File: config.mk
export PLATFORM = ihp-sg13g2
export DESIGN_NAME = dec_scan
export DESIGN_NICKNAME = d
export VERILOG_FILES = /design/src/rtl/dec_pkg.sv /design/src/rtl/scan_tick.sv /design/src/rtl/dec_scan.sv
export SDC_FILE = /design/constraint.sdc
export NUM_CORES = 1
export LEC_CHECK = 0
export BUFFER_PORTS_ARGS = -buffer_cell sg13g2_buf_4
export CAP_MARGIN = 20
export CORE_MARGIN = 17
export CORE_UTILIZATION = 40
export CTS_CLUSTER_SIZE = 4
export DETAILED_ROUTE_END_ITERATION = 6
export SLEW_MARGIN = 20
export SYNTH_ARGS = -nofsm -noshare
export SYNTH_HDL_FRONTEND = slang
export SYNTH_SLANG_ARGS = --single-unit
File: constraint.sdc
create_clock -name iCLK -period 1.15 [get_ports iCLK]
set_input_delay 0 -clock iCLK [delete_from_list [all_inputs] [get_ports iCLK]]
set_output_delay 0 -clock iCLK [all_outputs]
set_load 0.005 [all_outputs]
File: src/rtl/dec_pkg.sv
// Shared types and constants for the one-hot decoder / scan sequencer.
package dec_pkg;

    localparam int   ERR_CNT_W = 8;
    // Out-of-range decodes drive every output bit to this value.
    localparam logic ERR_FILL  = 1'b1;

    typedef enum logic [1:0] {
        DIS    = 2'd0,
        DIRECT = 2'd1,
        SCAN   = 2'd2,
        SWITCH = 2'd3
    } stateE;

    typedef enum logic {
        MODE_DIRECT = 1'b0,
        MODE_SCAN   = 1'b1
    } modeE;

    function automatic logic [ERR_CNT_W-1:0] satInc(input logic [ERR_CNT_W-1:0] cnt);
        return (&cnt) ? cnt : cnt + 1'b1;
    endfunction

endpackage

File: src/rtl/scan_tick.sv
// Scan step divider: pulses oTICK on the last of every SCAN_DIV running cycles.
module scan_tick #(
    parameter int SCAN_DIV = 4
) (
    input  logic iCLK,
    input  logic iRSTn,
    input  logic iCLR_DIV,
    input  logic iRUN,
    output logic oTICK
);

    localparam int DIV_W = (SCAN_DIV > 1) ? $clog2(SCAN_DIV) : 1;
    localparam logic [DIV_W-1:0] DIV_LAST = DIV_W'(SCAN_DIV - 1);

    logic [DIV_W-1:0] divCnt;

    assign oTICK = iRUN && (divCnt == DIV_LAST);

    always_ff @(posedge iCLK or negedge iRSTn) begin
        if (!iRSTn) begin
            divCnt <= '0;
        end else if (iCLR_DIV) begin
            divCnt <= '0;
        end else if (iRUN) begin
            divCnt <= (divCnt == DIV_LAST) ? '0 : divCnt + 1'b1;
        end
    end

endmodule

File: src/rtl/dec_scan.sv
// Index-to-one-hot decoder with a free-running scan mode and an error counter.
//
// state  | meaning
// DIS    | disabled: outputs blanked, scan index and divider held at 0
// DIRECT | decode iIN on each iVALID transfer
// SCAN   | step a single hot bit through all outputs every SCAN_DIV cycles
// SWITCH | one blank cycle between DIRECT and SCAN
module dec_scan
    import dec_pkg::*;
#(
    parameter int N_OUT    = 10,
    parameter int W_IN     = $clog2(N_OUT),
    parameter int SCAN_DIV = 4
) (
    input  logic                 iCLK,
    input  logic                 iRSTn,
    input  logic                 iEN,
    input  logic                 iMODE,
    input  logic                 iVALID,
    input  logic [W_IN-1:0]      iIN,
    input  logic                 iCLR,
    output logic                 oREADY,
    output logic [N_OUT-1:0]     oOUT,
    output logic                 oVALID,
    output logic                 oERR,
    output logic [W_IN-1:0]      oIDX,
    output logic [ERR_CNT_W-1:0] oERR_CNT
);

    localparam logic [N_OUT-1:0] ONE_LSB  = N_OUT'(1);
    localparam logic [W_IN-1:0]  IDX_LAST = W_IN'(N_OUT - 1);

    stateE           state;
    stateE           nextState;
    modeE            modeReg;
    modeE            reqMode;
    logic [W_IN-1:0] scanIdx;
    logic            tick;
    logic            xfer;
    logic            inRange;
    logic            scanStep;
    logic            blank;

    assign reqMode = modeE'(iMODE);

    always_comb begin
        nextState = state;
        if (!iEN) begin
            nextState = DIS;
        end else begin
            case (state)
                DIS, SWITCH:  nextState = (reqMode == MODE_SCAN) ? SCAN : DIRECT;
                DIRECT, SCAN: if (reqMode != modeReg) nextState = SWITCH;
                default:      nextState = DIS;
            endcase
        end
    end

    always_ff @(posedge iCLK or negedge iRSTn) begin
        if (!iRSTn) begin
            state   <= DIS;
            modeReg <= MODE_DIRECT;
        end else begin
            state <= nextState;
            if (nextState == SCAN)   modeReg <= MODE_SCAN;
            if (nextState == DIRECT) modeReg <= MODE_DIRECT;
        end
    end

    // Not ready on the cycle we leave DIRECT, so a sample is never accepted and then blanked.
    assign oREADY   = (state == DIRECT) && (nextState == DIRECT);
    assign xfer     = oREADY && iVALID;
    assign inRange  = 32'(iIN) < 32'(N_OUT);
    assign scanStep = tick && (nextState == SCAN);
    assign blank    = (nextState == DIS) || (nextState == SWITCH);

    scan_tick #(.SCAN_DIV(SCAN_DIV)) uScanTick (
        .iCLK     (iCLK),
        .iRSTn    (iRSTn),
        .iCLR_DIV (state != SCAN),
        .iRUN     (state == SCAN),
        .oTICK    (tick)
    );

    always_ff @(posedge iCLK or negedge iRSTn) begin
        if (!iRSTn) begin
            oOUT    <= '0;
            oVALID  <= 1'b0;
            oERR    <= 1'b0;
            oIDX    <= '0;
            scanIdx <= '0;
        end else begin
            oVALID <= 1'b0;
            if (blank) begin
                oOUT    <= '0;
                oERR    <= 1'b0;
                scanIdx <= '0;
            end else if (xfer) begin
                oOUT   <= inRange ? (ONE_LSB << iIN) : {N_OUT{ERR_FILL}};
                oERR   <= !inRange;
                oIDX   <= iIN;
                oVALID <= 1'b1;
            end else if (scanStep) begin
                oOUT    <= ONE_LSB << scanIdx;
                oERR    <= 1'b0;
                oIDX    <= scanIdx;
                oVALID  <= 1'b1;
                scanIdx <= (scanIdx == IDX_LAST) ? '0 : scanIdx + 1'b1;
            end
        end
    end

    always_ff @(posedge iCLK or negedge iRSTn) begin
        if (!iRSTn) begin
            oERR_CNT <= '0;
        end else if (iCLR) begin
            oERR_CNT <= '0;
        end else if (xfer && !inRange) begin
            oERR_CNT <= satInc(oERR_CNT);
        end
    end

endmodule

==> run metrics <==
outcome=finished, final reports clean; final setup vio count=0; Post-Syn Nets=around 240; Slew Viols, Final=0; final hold viol count=0; Worst Path Class, Setup=flop to flop; Max Fclk=slightly above 0.9 GHz; Nets=between 300 and 400; layout cell share with drive strength beyond 1=19.6%; synth warn=1; H-tree depth=3; Detailed Route Iter0 Violations=~120; IO Count=35; Core Area=0.00845 mm2; die area=roughly 0.016 mm2; FILL cells=489; setup TNS=0 ns; Post-Syn Area=approximately 0.0035 mm2; Distinct cells, synth=27; diodes inserted=0; Clock Tree Buf Depth=2; sequential-to-total area share from yosys stat=between 40% and 50%; residual DRC count=0; 1st-pass router iterations=4; Synth-to-Final Area Change=27.6%; via count=approximately 1900; Synth Register Bits=33; Mapped Cells=233; Worst setup SP type=flop; mean cell area of the mapped netlist=~15 um2; clk_skew=roughly 0.0042 ns; # port buffers=34; overflow left after global routing=0; post-DR wirelength/cell=around 23 um; initial core utilization=41.6%; pwr dens=between 600 and 700 mW/mm2; worst-path maximum fanout=6; Cell Rows=24; vias in the first global route=approximately 1900; worst path arrival time=1.20 ns; initial antenna violation count=0; total wire length=approximately 7100 um; Max rail drop VDD=about 3.7 mV; critical path endpoint category=flop; actual slew at the worst max-slew pin=0.242 ns; Tot Pwr=2.73 mW; gr usage total=under 10%; clk sinks=33; largest net degree at the start of global routing=9; clock slew at reported path FFs=around 0.040 ns; post-route clock period utilization=94.7%; Lkg Pwr=about 270 nW; first-pass GRT wire length=11600 um; Final min period=1.09 ns; Die Y=approximately 130 um; HPWL after detailed placement=roughly 5400 um; Min-Delay Path Class=primary input to flop; Place WS=-0.0455 ns; Routed Antenna Nets=0; Worst-Skew Late Latency=~0.23 ns; CTS tree=done; CTS root buf=buf_4; tap cells=0; RD Place Congestion=between 0.4 and 0.5; required time of the critical path=around 1.3 ns; pins over their fanout limit=0; Die Span X=~130 um; max-cap violation count=0; worst hold slack=~0.04 ns; Slew HR=about nine tenths; setup repair after global routing missed its margin=false; final worst slack=approximately 0.061 ns; Num CTS Buffers=9; vias per cell=~6.0
==> worst paths after layout <==
check                                    startpoint                 endpoint  slack, ns  cells after the start
worst max-delay path            modeReg$_DFFE_PN0P_  oERR_CNT[5]$_DFFE_PN0P_       0.06                      6
worst min-delay path                         iIN[1]      oIDX[1]$_DFFE_PN0P_       0.04                      3
worst max register to register  modeReg$_DFFE_PN0P_  oERR_CNT[5]$_DFFE_PN0P_       0.06                      6
worst min register to register  oOUT[5]$_DFFE_PN0P_      oOUT[5]$_DFFE_PN0P_       0.30                      2
max in group asynchronous                     iRSTn  oERR_CNT[6]$_DFFE_PN0P_       0.41                      4
min in group asynchronous                     iRSTn       state[0]$_DFF_PN0_       0.36                      2
==> metrics by stage <==
step / util, % / cells / instance area (um2)
after detailed placement: 49.3 / 288 / 4170
after CTS: 52.5 / 309 / 4430
after floorplan: - / 233 / 3510
final: 53.0 / 312 / 4480
after global placement: 49.3 / 288 / 4170
after global routing: 53.0 / 312 / 4480
==> cell usage after synthesis <==
cell type / number / area [um2]
dfrbpq_1: 33 / 1620
nand4_1: 20 / 218
nand3_1: 19 / 172
nor2_1: 19 / 138
o21ai_1: 17 / 154
nand2_1: 16 / 116
inv_1: 14 / 76.2
a21oi_1: 13 / 118
nor3_1: 11 / 99.8
nor2b_1: 10 / 90.7
buf_1: 9 / 65.3
a22oi_1: 7 / 75.9
nand2b_1: 7 / 63.5
and2_1: 5 / 45.4
buf_2: 5 / 45.4
mux2_1: 5 / 90.7
xnor2_1: 4 / 58.1
a221oi_1: 3 / 43.5
a21o_1: 2 / 25.4
and4_1: 2 / 29.0
buf_4: 2 / 29.0
nor4_1: 2 / 21.8
nor4_2: 2 / 43.5
or2_1: 2 / 18.1
xor2_1: 2 / 29.0
nand3b_1: 1 / 12.7
nor3_2: 1 / 16.3
==> kinds of logic (layout without fill, tap and decap cells) <==
logic type | after synthesis | in the layout | share of synthesized area, %
compound gates | 42 | 42 | 11.9
xor+xnor | 6 | 6 | 2.48
buf+inv | 30 | 109 | 6.15
flops | 33 | 33 | 46.0
mux | 5 | 5 | 2.58
simple gates | 117 | 117 | 30.9
==> repair_timing <==
action,in CTS,in global routing
setup buffers,1,3
resized for setup,2,6
hold buffers,4,0
pin swaps,1,5
hold endpoints to repair,8,0
endpoints found under the setup margin,8,18
==> area by class of cell <==
type	count	area (um2)	share of cell area, %
multi-input combinational	170	1700	37.9
clock buffer	9	131	2.91
timing repair buffer	79	922	20.6
clock inverter	7	38.1	0.850
inverter	14	76.2	1.70
sequential	33	1620	36.1
==> placed cells by master, fill, tap and decap left out, drive strengths merged <==
| master | n |
|---|---|
| buf | 84 |
| nand3 | 19 |
| a21oi | 13 |
| a221oi | 3 |
| nand3b | 1 |
| nor3 | 12 |
| nand2 | 16 |
| xor2 | 2 |
| xnor2 | 4 |
| and4 | 2 |
| nand4 | 20 |
| dlygate4sd3 | 4 |
| nor4 | 4 |
| dfrbpq | 33 |
| or2 | 2 |
| a22oi | 7 |
| a21o | 2 |
| nand2b | 7 |
| o21ai | 17 |
| mux2 | 5 |
| and2 | 5 |
| inv | 21 |
| nor2 | 19 |
| nor2b | 10 |
==> worst max-delay path: stages, from the launching register on <==
cell	delay, ns
dfrbpq_1	0.20
xor2_1	0.12
buf_8	0.10
nor3_2	0.10
buf_2	0.11
and4_1	0.18
mux2_1	0.16
==> layer usage <==
metal,wire length (um),global-route usage [%],vias to the layer above
Metal1,-,-,1010
Metal2,3700,16.2,843
Metal3,3220,10.3,23
Metal4,150,0.176,0
Metal5,0,0,-
==> registers in the layout, summed over array words and instances, names as in the netlist <==
signal            count
oIDX                  4
oVALID                1
oERR_CNT              8
oOUT                 10
oERR                  1
scanIdx               4
modeReg               1
uScanTick.divCnt      2
state                 2
==> where the power goes <==
group | switching, mW | total (mW) | internal (mW)
combinational | 0.193 | 0.405 | 0.212
sequential | 0.0461 | 1.73 | 1.69
clock | 0.291 | 0.595 | 0.304
total | 0.529 | 2.73 | 2.20
(Power assumes the default switching activity.)
